==> src/rtl/drive_sequencer_pkg.sv <==
// Shared types and constants for the line-follower drive sequencer.
package drive_sequencer_pkg;

    localparam logic [7:0] SPEED_FWD  = 8'd200;
    localparam logic [7:0] SPEED_TURN = 8'd120;
    localparam logic [7:0] SPEED_SLOW = 8'd60;

    // Debounced sensor patterns: bit 0 = left, bit 1 = right
    localparam logic [1:0] SNS_NONE  = 2'b00;
    localparam logic [1:0] SNS_LEFT  = 2'b01;
    localparam logic [1:0] SNS_RIGHT = 2'b10;
    localparam logic [1:0] SNS_BOTH  = 2'b11;

    typedef enum logic [2:0] {
        ST_IDLE    = 3'd0,
        ST_FOLLOW  = 3'd1,
        ST_STEER_L = 3'd2,
        ST_STEER_R = 3'd3,
        ST_SEARCH  = 3'd4,
        ST_HALT    = 3'd5
    } state_t;

    typedef enum logic [1:0] {
        FS_REST    = 2'b00,
        FS_LEFT    = 2'b01,
        FS_FORWARD = 2'b10,
        FS_RIGHT   = 2'b11
    } fstate_t;

    typedef enum logic {
        SIDE_L = 1'b0,
        SIDE_R = 1'b1
    } side_t;

    typedef struct packed {
        logic [7:0] speed_l;
        logic [7:0] speed_r;
        fstate_t    fstate;
        logic       line_lost;
    } drive_cmd_t;

    // Wheel command and reported state for a given FSM state and search side
    function automatic drive_cmd_t drive_cmd(input state_t st, input side_t side);
        drive_cmd_t c;
        c.speed_l   = 8'd0;
        c.speed_r   = 8'd0;
        c.fstate    = FS_REST;
        c.line_lost = 1'b0;
        case (st)
            ST_FOLLOW: begin
                c.speed_l = SPEED_FWD;
                c.speed_r = SPEED_FWD;
                c.fstate  = FS_FORWARD;
            end
            ST_STEER_L: begin
                c.speed_l = SPEED_SLOW;
                c.speed_r = SPEED_TURN;
                c.fstate  = FS_LEFT;
            end
            ST_STEER_R: begin
                c.speed_l = SPEED_TURN;
                c.speed_r = SPEED_SLOW;
                c.fstate  = FS_RIGHT;
            end
            ST_SEARCH: begin
                c.line_lost = 1'b1;
                if (side == SIDE_L) begin
                    c.speed_r = SPEED_TURN;
                    c.fstate  = FS_LEFT;
                end else begin
                    c.speed_l = SPEED_TURN;
                    c.fstate  = FS_RIGHT;
                end
            end
            ST_HALT: begin
                c.line_lost = 1'b1;
            end
            default: ;
        endcase
        return c;
    endfunction

endpackage

==> src/rtl/drive_sequencer_if.sv <==
// Sensor/switch inputs and drive command outputs of the drive sequencer.
interface drive_sequencer_if;
    logic [1:0] sensor;
    logic [1:0] sw;
    logic [7:0] Wheel_Speed_L;
    logic [7:0] Wheel_Speed_R;
    logic [1:0] follower_state;
    logic       frame_tick;
    logic       line_lost;

    modport master (
        output sensor, sw,
        input  Wheel_Speed_L, Wheel_Speed_R, follower_state, frame_tick, line_lost
    );

    modport slave (
        input  sensor, sw,
        output Wheel_Speed_L, Wheel_Speed_R, follower_state, frame_tick, line_lost
    );
endinterface

==> src/rtl/drive_sequencer_sensor_debounce.sv <==
// Two-flop synchroniser plus per-frame stability filter for the two line sensors.
module sensor_debounce #(
    parameter int unsigned DEBOUNCE_FRAMES = 2
) (
    input  logic       clk,
    input  logic       rst,
    input  logic [1:0] raw,
    input  logic       frame_tick,
    output logic [1:0] deb
);
    localparam int unsigned CW = $clog2(DEBOUNCE_FRAMES + 1);

    logic [1:0]    sync1;
    logic [1:0]    sync2;
    logic [1:0]    cand;
    logic [CW-1:0] stable_cnt;

    // Synchronise every cycle; compare against the candidate once per frame
    always_ff @(posedge clk) begin
        if (!rst) begin
            sync1      <= 2'b00;
            sync2      <= 2'b00;
            cand       <= 2'b00;
            stable_cnt <= '0;
            deb        <= 2'b00;
        end else begin
            sync1 <= raw;
            sync2 <= sync1;
            if (frame_tick) begin
                if (sync2 == cand) begin
                    if (stable_cnt != CW'(DEBOUNCE_FRAMES)) begin
                        stable_cnt <= stable_cnt + CW'(1);
                    end
                    if (stable_cnt >= CW'(DEBOUNCE_FRAMES - 1)) begin
                        deb <= cand;
                    end
                end else begin
                    cand       <= sync2;
                    stable_cnt <= CW'(1);
                    if (DEBOUNCE_FRAMES <= 1) begin
                        deb <= sync2;
                    end
                end
            end
        end
    end
endmodule

==> src/rtl/drive_sequencer.sv <==
// Frame-based follow/steer/search/halt controller for the line follower.
module drive_sequencer
    import drive_sequencer_pkg::*;
#(
    parameter int unsigned FRAME_CYCLES    = 2_000_000,
    parameter int unsigned DEBOUNCE_FRAMES = 2,
    parameter int unsigned LOST_FRAMES     = 25,
    parameter int unsigned SEARCH_FRAMES   = 100
) (
    input logic              clk,
    input logic              rst,
    drive_sequencer_if.slave bus
);
    localparam int unsigned FW  = $clog2(FRAME_CYCLES);
    localparam int unsigned LW  = $clog2(LOST_FRAMES + 1);
    localparam int unsigned SCW = $clog2(SEARCH_FRAMES + 1);

    logic [FW-1:0]  frame_cnt;
    logic           frame_tick;
    logic [1:0]     sw_s1;
    logic [1:0]     sw_s2;
    logic [1:0]     deb;

    state_t         state, state_n;
    logic [LW-1:0]  lost_cnt, lost_n;
    logic [SCW-1:0] search_cnt, search_n;
    side_t          last_side, side_n;
    drive_cmd_t     cmd_q;

    sensor_debounce #(
        .DEBOUNCE_FRAMES(DEBOUNCE_FRAMES)
    ) u_debounce (
        .clk        (clk),
        .rst        (rst),
        .raw        (bus.sensor),
        .frame_tick (frame_tick),
        .deb        (deb)
    );

    // Frame counter; tick is registered so it is high while count == FRAME_CYCLES-1
    always_ff @(posedge clk) begin
        if (!rst) begin
            frame_cnt  <= '0;
            frame_tick <= 1'b0;
        end else begin
            frame_tick <= (frame_cnt == FW'(FRAME_CYCLES - 2));
            frame_cnt  <= (frame_cnt == FW'(FRAME_CYCLES - 1)) ? '0 : frame_cnt + FW'(1);
        end
    end

    // Switch synchroniser
    always_ff @(posedge clk) begin
        if (!rst) begin
            sw_s1 <= 2'b00;
            sw_s2 <= 2'b00;
        end else begin
            sw_s1 <= bus.sw;
            sw_s2 <= sw_s1;
        end
    end

    // State and counter registers
    always_ff @(posedge clk) begin
        if (!rst) begin
            state      <= ST_IDLE;
            lost_cnt   <= '0;
            search_cnt <= '0;
            last_side  <= SIDE_L;
        end else begin
            state      <= state_n;
            lost_cnt   <= lost_n;
            search_cnt <= search_n;
            last_side  <= side_n;
        end
    end

    // Next-state logic; only frame ticks move the FSM
    always_comb begin
        state_n  = state;
        lost_n   = lost_cnt;
        search_n = search_cnt;
        side_n   = last_side;

        // Default search side follows the switch until a run starts
        if (state == ST_IDLE) begin
            side_n = side_t'(sw_s2[1]);
        end

        if (frame_tick) begin
            if (!sw_s2[0]) begin
                state_n = ST_IDLE;
            end else begin
                case (state)
                    ST_IDLE: begin
                        state_n  = ST_FOLLOW;
                        lost_n   = '0;
                        search_n = '0;
                    end
                    ST_FOLLOW, ST_STEER_L, ST_STEER_R, ST_SEARCH: begin
                        if (deb != SNS_NONE) begin
                            lost_n = '0;
                            case (deb)
                                SNS_BOTH: state_n = ST_FOLLOW;
                                SNS_LEFT: begin
                                    state_n = ST_STEER_L;
                                    side_n  = SIDE_L;
                                end
                                default: begin
                                    state_n = ST_STEER_R;
                                    side_n  = SIDE_R;
                                end
                            endcase
                        end else if (state == ST_SEARCH) begin
                            if (search_cnt != SCW'(SEARCH_FRAMES)) begin
                                search_n = search_cnt + SCW'(1);
                            end
                            if (search_cnt >= SCW'(SEARCH_FRAMES - 1)) begin
                                state_n = ST_HALT;
                            end
                        end else begin
                            if (lost_cnt != LW'(LOST_FRAMES)) begin
                                lost_n = lost_cnt + LW'(1);
                            end
                            if (lost_cnt >= LW'(LOST_FRAMES - 1)) begin
                                state_n  = ST_SEARCH;
                                search_n = '0;
                            end
                        end
                    end
                    ST_HALT: ;
                    default: state_n = ST_IDLE;
                endcase
            end
        end
    end

    // Output registers load alongside the state on each tick
    always_ff @(posedge clk) begin
        if (!rst) begin
            cmd_q <= '0;
        end else if (frame_tick) begin
            cmd_q <= drive_cmd(state_n, side_n);
        end
    end

    assign bus.Wheel_Speed_L  = cmd_q.speed_l;
    assign bus.Wheel_Speed_R  = cmd_q.speed_r;
    assign bus.follower_state = cmd_q.fstate;
    assign bus.line_lost      = cmd_q.line_lost;
    assign bus.frame_tick     = frame_tick;

endmodule

==> src/flat_wrapper.sv <==
// flat-port wrapper written by rule: the top's interface ports become plain ports
module drive_sequencer_flat import drive_sequencer_pkg::*;
#(
    parameter int unsigned FRAME_CYCLES    = 2_000_000,
    parameter int unsigned DEBOUNCE_FRAMES = 2,
    parameter int unsigned LOST_FRAMES     = 25,
    parameter int unsigned SEARCH_FRAMES   = 100
)
  (clk, rst, bus_sensor, bus_sw, bus_Wheel_Speed_L, bus_Wheel_Speed_R, bus_follower_state, bus_frame_tick, bus_line_lost);
  drive_sequencer_if bus_i ();
  input logic clk;
  input logic rst;
  input wire logic [$bits(bus_i.sensor)-1:0] bus_sensor;
  input wire logic [$bits(bus_i.sw)-1:0] bus_sw;
  output wire logic [$bits(bus_i.Wheel_Speed_L)-1:0] bus_Wheel_Speed_L;
  output wire logic [$bits(bus_i.Wheel_Speed_R)-1:0] bus_Wheel_Speed_R;
  output wire logic [$bits(bus_i.follower_state)-1:0] bus_follower_state;
  output wire logic [$bits(bus_i.frame_tick)-1:0] bus_frame_tick;
  output wire logic [$bits(bus_i.line_lost)-1:0] bus_line_lost;
  assign bus_i.sensor = bus_sensor;
  assign bus_i.sw = bus_sw;
  assign bus_Wheel_Speed_L = bus_i.Wheel_Speed_L;
  assign bus_Wheel_Speed_R = bus_i.Wheel_Speed_R;
  assign bus_follower_state = bus_i.follower_state;
  assign bus_frame_tick = bus_i.frame_tick;
  assign bus_line_lost = bus_i.line_lost;
  drive_sequencer #(.FRAME_CYCLES(FRAME_CYCLES), .DEBOUNCE_FRAMES(DEBOUNCE_FRAMES), .LOST_FRAMES(LOST_FRAMES), .SEARCH_FRAMES(SEARCH_FRAMES)) u_core (.clk(clk), .rst(rst), .bus(bus_i));
endmodule
==> config.mk <==
export PLATFORM = ihp-sg13g2
export DESIGN_NAME = drive_sequencer_flat
export DESIGN_NICKNAME = d
export VERILOG_FILES = /design/src/rtl/drive_sequencer_pkg.sv /design/src/rtl/drive_sequencer_if.sv /design/src/rtl/drive_sequencer_sensor_debounce.sv /design/src/rtl/drive_sequencer.sv /design/src/flat_wrapper.sv
export SDC_FILE = /design/constraint.sdc
export NUM_CORES = 1
export LEC_CHECK = 0
export BUFFER_PORTS_ARGS = -buffer_cell sg13g2_buf_2
export CAP_MARGIN = 20
export CORE_AREA = 30 30 184 187
export CTS_CLUSTER_DIAMETER = 50
export DETAILED_ROUTE_END_ITERATION = 12
export DIE_AREA = 0 0 214 217
export GPL_ROUTABILITY_DRIVEN = 0
export GPL_TIMING_DRIVEN = 0
export PLACE_DENSITY = 0.47
export REMOVE_ABC_BUFFERS = 1
export SYNTH_ARGS = -nofsm -noshare
export SYNTH_HDL_FRONTEND = slang
export SYNTH_SLANG_ARGS = --single-unit
==> constraint.sdc <==
create_clock -name clk -period 2.9 [get_ports clk]
set_input_delay 0.145 -clock clk [delete_from_list [all_inputs] [get_ports clk]]
set_output_delay 0.145 -clock clk [all_outputs]
set_load 0.03 [all_outputs]
==> reports/metrics.csv, run 1 <==
stage,metric,value,unit
timing,Worst Tran Pin Value,0.264,ns
timing,final hold violation count,0,
clocking,CTS tree,built,
global_route,initial antenna violation count,0,
timing,"Slew Viols, Final",0,
die,Die X,214,um
logic_synthesis,post-synthesis compound-gate area fraction,10.1,%
die,# Taps,0,
outcome,violations in the final reports,fanout limit,
setup_path,CP max FO,8,
route,via/cell ratio,5.41,
route,initial DRC count,63,
global_route,GRT overflow,0,
logic_synthesis,Synth area leaders,"dfrbpq_1 (53%), nor2_1 (6.5%), o21ai_1 (4.5%), xor2_1 (4.3%), and2_1 (3.3%)",
placed_design,DP Worst Slack,1.09,ns
clocking,Skew-Pair Late Insertion Delay,0.29,ns
power,Final Power,2.37,mW
clocking,total CTS buffers,17,
layout,Util after Layout,30.2,%
logic_synthesis,Syn Inst Count,348,
layout,Final Cell Area,7190,um2
logic_synthesis,top-count cell post-synth,dfrbpq_1,
layout,share of cells above drive strength 1,9.80,%
logic_synthesis,largest family of logic cells by synthesized area,simple AND/OR/NAND/NOR gates,
outcome,outcome,"finished, violations left",
logic_synthesis,register area share after synthesis,53.2,%
logic_synthesis,syn_area_per_cell,16.7,um2
timing,Layout Skew,0.00689,ns
logic_synthesis,mux contribution to synthesized area,0.938,%
power,Peak VDD IR,2.23,mV
setup_path,CP endpoint kind,flip-flop,
timing,part of the cycle the worst path needs,62.6,%
setup_path,CP Launch Type,flip-flop,
timing,Rel. slew slack,89.5,%
setup_path,critical path arrival,1.98,ns
die,Cell Rows,41,
die,IO Count,26,
logic_synthesis,number of distinct library cells after synthesis,34,
die,Die ar.,46400,um2
route,# DRC,0,
global_route,first-pass GRT wire length,15800,um
logic_synthesis,XOR/XNOR Fraction of Synth Area,6.50,%
route,Metal4 wire len,38,um
global_route,largest net degree at the start of global routing,17,
setup_path,cells along the critical path,buf_1 -> buf_1 -> nand2_1 -> a21o_1 -> o21ai_1 -> a21oi_1 -> nor3_1 -> a221oi_1 -> o21ai_1,
timing,setup violators final,0,
route,Avg WL per Cell,22.2,um
placed_design,Buffers on Ports,21,
route,Metal2 WL,5580,um
logic_synthesis,post-synth top area share,53.2,%
global_route,Total GRT Usage,3.00,%
logic_synthesis,Mapped Area,5800,um2
clocking,post-CTS setup buffers,0,
timing,Fin Hold WS,0.0176,ns
layout,Area Growth Syn to Fin,23.9,%
logic_synthesis,synthesized flop and latch total,63,
clocking,Root Buffer,buf_8,
setup_path,worst endpoint required time,3.06,ns
logic_synthesis,largest area contributor in the netlist,dfrbpq_1,
timing,f_max,0.551,GHz
global_route,vias in the first global route,2553,
timing,unrepaired setup endpoints after global routing,no,
power,Pwr Density,330,nW/um2
timing,setup TNS,0,ns
route,First-pass DRT Iterations,4,
timing,pins over their fanout limit,1,
layout,Final Net Count,456,
layout,final non-filler cell total,449,
clocking,H-Tree Depth,4,
logic_synthesis,synth warn,1,
setup_path,Setup CP Type,flip-flop to flip-flop,
route,via count,2429,
placed_design,dpl cells,428,
layout,Antenna diodes,0,
clocking,Worst-path clk slew,0.03,ns
logic_synthesis,top_reg_cell synth,dfrbpq_1,
logic_synthesis,Simple-Gate Fraction of Synth Area,24.9,%
setup_path,slowest CP cell,dfrbpq_1,
power,LEAKAGE,1070,nW
timing,fin crit period,1.81,ns
die,core footprint,23800,um2
placed_design,DP Area,6390,um2
setup_path,Max stage delay on crit path,0.23,ns
setup_path,Reg2Reg Setup Slack,1.09,ns
route,Post-Route WL,9960,um
clocking,clk sink count,63,
clocking,clk buf depth,2,
timing,Worst Slack Setup Final,1.09,ns
placed_design,HPWL Detailed,7540,um
route,Metal3 WL post-DR,4340,um
flow_run,max cap viols,0,
logic_synthesis,Commonest cells post-synth,"dfrbpq_1 (63), nor2_1 (52), o21ai_1 (29)",
worst_hold_path,Hold Path Class,input port to flip-flop,
die,Die H,217,um
die,initial core utilization,24.4,%
route,antenna-violating nets left,0,
## area by class of cell
class	instances	area, um2
Inverter	9	49.0
Tie cell	67	486
Sequential cell	63	3090
Multi-Input combinational cell	252	2460
Clock inverter	1	5.44
Fill cell	1601	16600
Clock buffer	17	749
Timing Repair Buffer	40	356
## layer usage
metal   part of all wire (%)  GRT usage (%)  vias up
Metal4                  0.38         0.0278        0
Metal1                     -              -     1355
Metal5                     0              0        -
Metal2                    56           7.10     1063
Metal3                    44           5.05       11
## report_power, final
part / switching, mW / internal, mW
logic: 0.0271 / 0.0104
registers: 0.00437 / 1.19
clock network: 0.318 / 0.824
total: 0.349 / 2.02
## cells in the final DEF (no fill, tap or decap), types with 10 or more instances in the layout
master / instances
o21ai_1: 29
nor2_1: 52
tiehi: 63
xor2_1: 17
nand3_1: 13
buf_1: 16
buf_2: 21
inv_1: 10
a21oi_1: 19
buf_16: 16
and2_1: 21
dfrbpq_1: 63
nand2_1: 24
## path summary, 6_finish.rpt
kind	startpoint	cells past startpoint	endpoint
min reg2reg	u_core.u_debounce.sync1[1]	1	u_core.u_debounce.sync2[1]
max	u_core.bus.frame_tick	9	u_core.bus.Wheel_Speed_R[6]
max reg2reg	u_core.bus.frame_tick	9	u_core.bus.Wheel_Speed_R[6]
min	bus_sw[0]	2	u_core.sw_s1[0]
## cell families after synthesis
| kind of cell | Yosys count |
|---|---|
| flip-flops | 63 |
| buffers and inverters | 31 |
| AND/OR/NAND/NOR | 163 |
| XOR/XNOR | 26 |
| multiplexers | 3 |
| AO/OA/AOI/OAI | 60 |
| other | 2 |
## repair_timing
item                                   CTS  global route
hold buffers                             3             0
resized for setup                        0             0
endpoints found under the hold margin    3             0
## registers in the layout, summed over array words and instances (netlist names)
register and cells:
u_core.frame_cnt 21, u_core.search_cnt 7, u_core.bus.Wheel_Speed_R 5, u_core.lost_cnt 5, u_core.bus.Wheel_Speed_L 4, u_core.state 3, u_core.sw_s1 2, u_core.sw_s2 2
u_core.u_debounce.cand 2, u_core.u_debounce.deb 2, u_core.u_debounce.stable_cnt 2, u_core.u_debounce.sync1 2, u_core.u_debounce.sync2 2, u_core.bus.follower_state 1, u_core.bus.frame_tick 1, u_core.bus.line_lost 1
u_core.last_side 1
## worst max-delay path, delay by kind of cell (launching register included)
family / cells / cell delay [ns]
flops: 1 / 0.23
compound gates: 5 / 0.61
buf+inv: 2 / 0.44
simple gates: 2 / 0.40
(Power assumes the default switching activity.)
==> run 2: changes to the inputs <==
clock period = 1.7 ns   (was 2.9 ns; I/O delays follow)
==> run 2 against run 1 <==
Effect of this change:
- the flow still finishes with violations (fanout limit)
- clock power up 71%
- sequential cell count is the same
- hold slack better by 0.13 ns
- maximum frequency grew 17%
- critical path depth unchanged
- die area is the same
- clock skew decreased by 0.0010 ns
- combinational power rose by 75%
- wire length up 0.19%
- count of clock-buffer cells in the layout unchanged
- utilization increased by 0.18 points
- non-clock buffer count increased by 1
- critical endpoint is now u_core.bus.Wheel_Speed_L[5]
- largest cell class unchanged
- largest power group unchanged
==> reports/metrics.csv, run 2 (synthesis results as in run 1) <==
stage,metric,value,unit,change
outcome,outcome,"finished, violations left",,
outcome,violations in the final reports,fanout limit,,
power,Final Power,4.05,mW,+71%
route,Metal2 WL,5590,um,+0.14%
setup_path,worst endpoint required time,1.86,ns,-1.20 ns
die,core footprint,23800,um2,unchanged
die,Die X,214,um,unchanged
global_route,first-pass GRT wire length,15800,um,about the same
layout,Largest regs,"u_core.frame_cnt (21), u_core.search_cnt (7)",,
placed_design,HPWL Detailed,7540,um,unchanged
layout,multi-input logic area,2470,um2,+0.66%
setup_path,CP max FO,8,,unchanged
setup_path,critical path arrival,1.71,ns,-0.27 ns
timing,final hold violation count,0,,unchanged
global_route,GRT overflow,0,,unchanged
global_route,Metal2 Track Usage GR,7.10,%,unchanged
die,Die ar.,46400,um2,unchanged
route,Metal3 WL post-DR,4320,um,-0.41%
layout,Antenna diodes,0,,unchanged
clocking,post-CTS setup buffers,0,,unchanged
timing,Worst Slack Setup Final,0.151,ns,-0.934 ns
timing,setup violators final,0,,unchanged
global_route,Metal4 Usage GRT,0.0278,%,unchanged
power,Peak VDD IR,3.81,mV,+71%
timing,"Slew Viols, Final",0,,unchanged
layout,FF+latch area,3090,um2,unchanged
global_route,gr busiest metal,Metal2,,
timing,f_max,0.646,GHz,+17%
placed_design,DP Worst Slack,-0.106,ns,-1.20 ns
timing,fin crit period,1.55,ns,-0.266 ns
setup_path,CP Launch Type,flip-flop,,
power,Pwr Density,559,nW/um2,+70%
global_route,initial antenna violation count,0,,unchanged
route,Metal4 wire len,66,um,+74%
route,First-pass DRT Iterations,6,,+2
setup_path,CP endpoint kind,flip-flop,,
worst_hold_path,Hold Path Class,input port to flip-flop,,
timing,Fin Hold WS,0.151,ns,+0.134 ns
clocking,total CTS buffers,17,,unchanged
layout,final non-filler cell total,450,,+0.22%
clocking,H-Tree Depth,4,,unchanged
timing,Rel. slew slack,90.4,%,+0.92 points
global_route,largest net degree at the start of global routing,17,,unchanged
placed_design,Buffers on Ports,21,,unchanged
setup_path,Setup CP Type,flip-flop to flip-flop,,
die,initial core utilization,24.4,%,unchanged
flow_run,max cap viols,0,,unchanged
route,via/cell ratio,5.42,,+0.11%
route,antenna-violating nets left,0,,unchanged
clocking,Worst-path clk slew,0.03,ns,about the same
clocking,clk buf depth,2,,unchanged
route,initial DRC count,78,,+24%
timing,pins over their fanout limit,1,,unchanged
clocking,Skew-Pair Late Insertion Delay,0.29,ns,about the same
route,Avg WL per Cell,22.2,um,about the same
layout,Fill cells,1601,,unchanged
layout,Final Net Count,457,,+0.22%
layout,Reg with most FFs,u_core.frame_cnt,,
global_route,vias in the first global route,2556,,+0.12%
clocking,clk sink count,63,,unchanged
die,Cell Rows,41,,unchanged
clocking,CTS tree,built,,
timing,Layout Skew,0.00585,ns,-0.00104 ns
global_route,Total GRT Usage,3.00,%,+0.0041 points
timing,Worst Tran Pin Value,0.241,ns,-0.0231 ns
global_route,Metal3 Usage GRT,5.06,%,+0.015 points
power,LEAKAGE,1070,nW,-0.22%
die,Die H,217,um,unchanged
layout,most frequent cells in the layout,"dfrbpq_1 (63), tiehi (63), nor2_1 (52), o21ai_1 (29)",,
timing,part of the cycle the worst path needs,91.1,%,+29 points
clocking,Root Buffer,buf_8,,
die,IO Count,26,,unchanged
layout,Area Growth Syn to Fin,24.6,%,
route,Post-Route WL,9980,um,+0.19%
layout,share of cells above drive strength 1,11.3,%,+1.5 points
layout,max reg flops,21,,unchanged
die,# Taps,0,,unchanged
route,via count,2437,,+0.33%
placed_design,dpl cells,428,,unchanged
route,# DRC,0,,unchanged
run 2: critical path, stage by stage, from the launching register on:
cell and delay, ns:
dfrbpq_1 0.24, buf_4 0.16, buf_2 0.15, nand2_2 0.11
a21o_1 0.14, o21ai_1 0.16, a21o_1 0.19, or2_1 0.11
nand3b_1 0.10, a21oi_1 0.08
run 2: cell type report:
cell class,count,share of cell area (%)
sequential,63,42.7
multi-input combinational,252,34.2
clock buffer,17,10.4
tie,67,6.72
timing repair buffer,41,5.29
inverter,9,0.677
clock inverter,1,0.0752
run 2: timing repair:
action | CTS | global route
endpoints found under the setup margin | 15 | 8
cloned | 0 | 0
hold buffers | 4 | 0
pin swaps | 0 | 0
resized for setup | 3 | 5
endpoints found under the hold margin | 4 | 0
run 2: report_power, final:
| part | internal, mW | total (mW) | switching [mW] |
|---|---|---|---|
| logic | 0.0191 | 0.0657 | 0.0466 |
| registers | 2.02 | 2.03 | 0.00750 |
| clock network | 1.41 | 1.95 | 0.541 |
run 2: through the flow:
step                TNS [ns]  util [%]  instance area [um2]
floorplan                  0         -                 6080
global placement      -0.219      26.3                 6270
detailed placement    -0.914      26.8                 6390
CTS                        0      30.3                 7210
global route        -0.00627      30.4                 7230
finish                     0      30.4                 7230
run 2: routing by layer:
layer / share of wire [%] / vias up
Metal4: 0.66 / 0
Metal1: - / 1355
Metal2: 56 / 1069
Metal3: 43 / 13
Metal5: 0 / -
run 2: worst paths after layout:
kind                                                     to  cells past startpoint  slack [ns]                  startpoint
worst max-delay path            u_core.bus.Wheel_Speed_L[5]                      9        0.15       u_core.bus.frame_tick
worst min-delay path             u_core.u_debounce.sync1[1]                      3        0.15                         rst
worst max register to register  u_core.bus.Wheel_Speed_L[5]                      9        0.15       u_core.bus.frame_tick
worst min register to register   u_core.u_debounce.sync2[1]                      1        0.26  u_core.u_debounce.sync1[1]
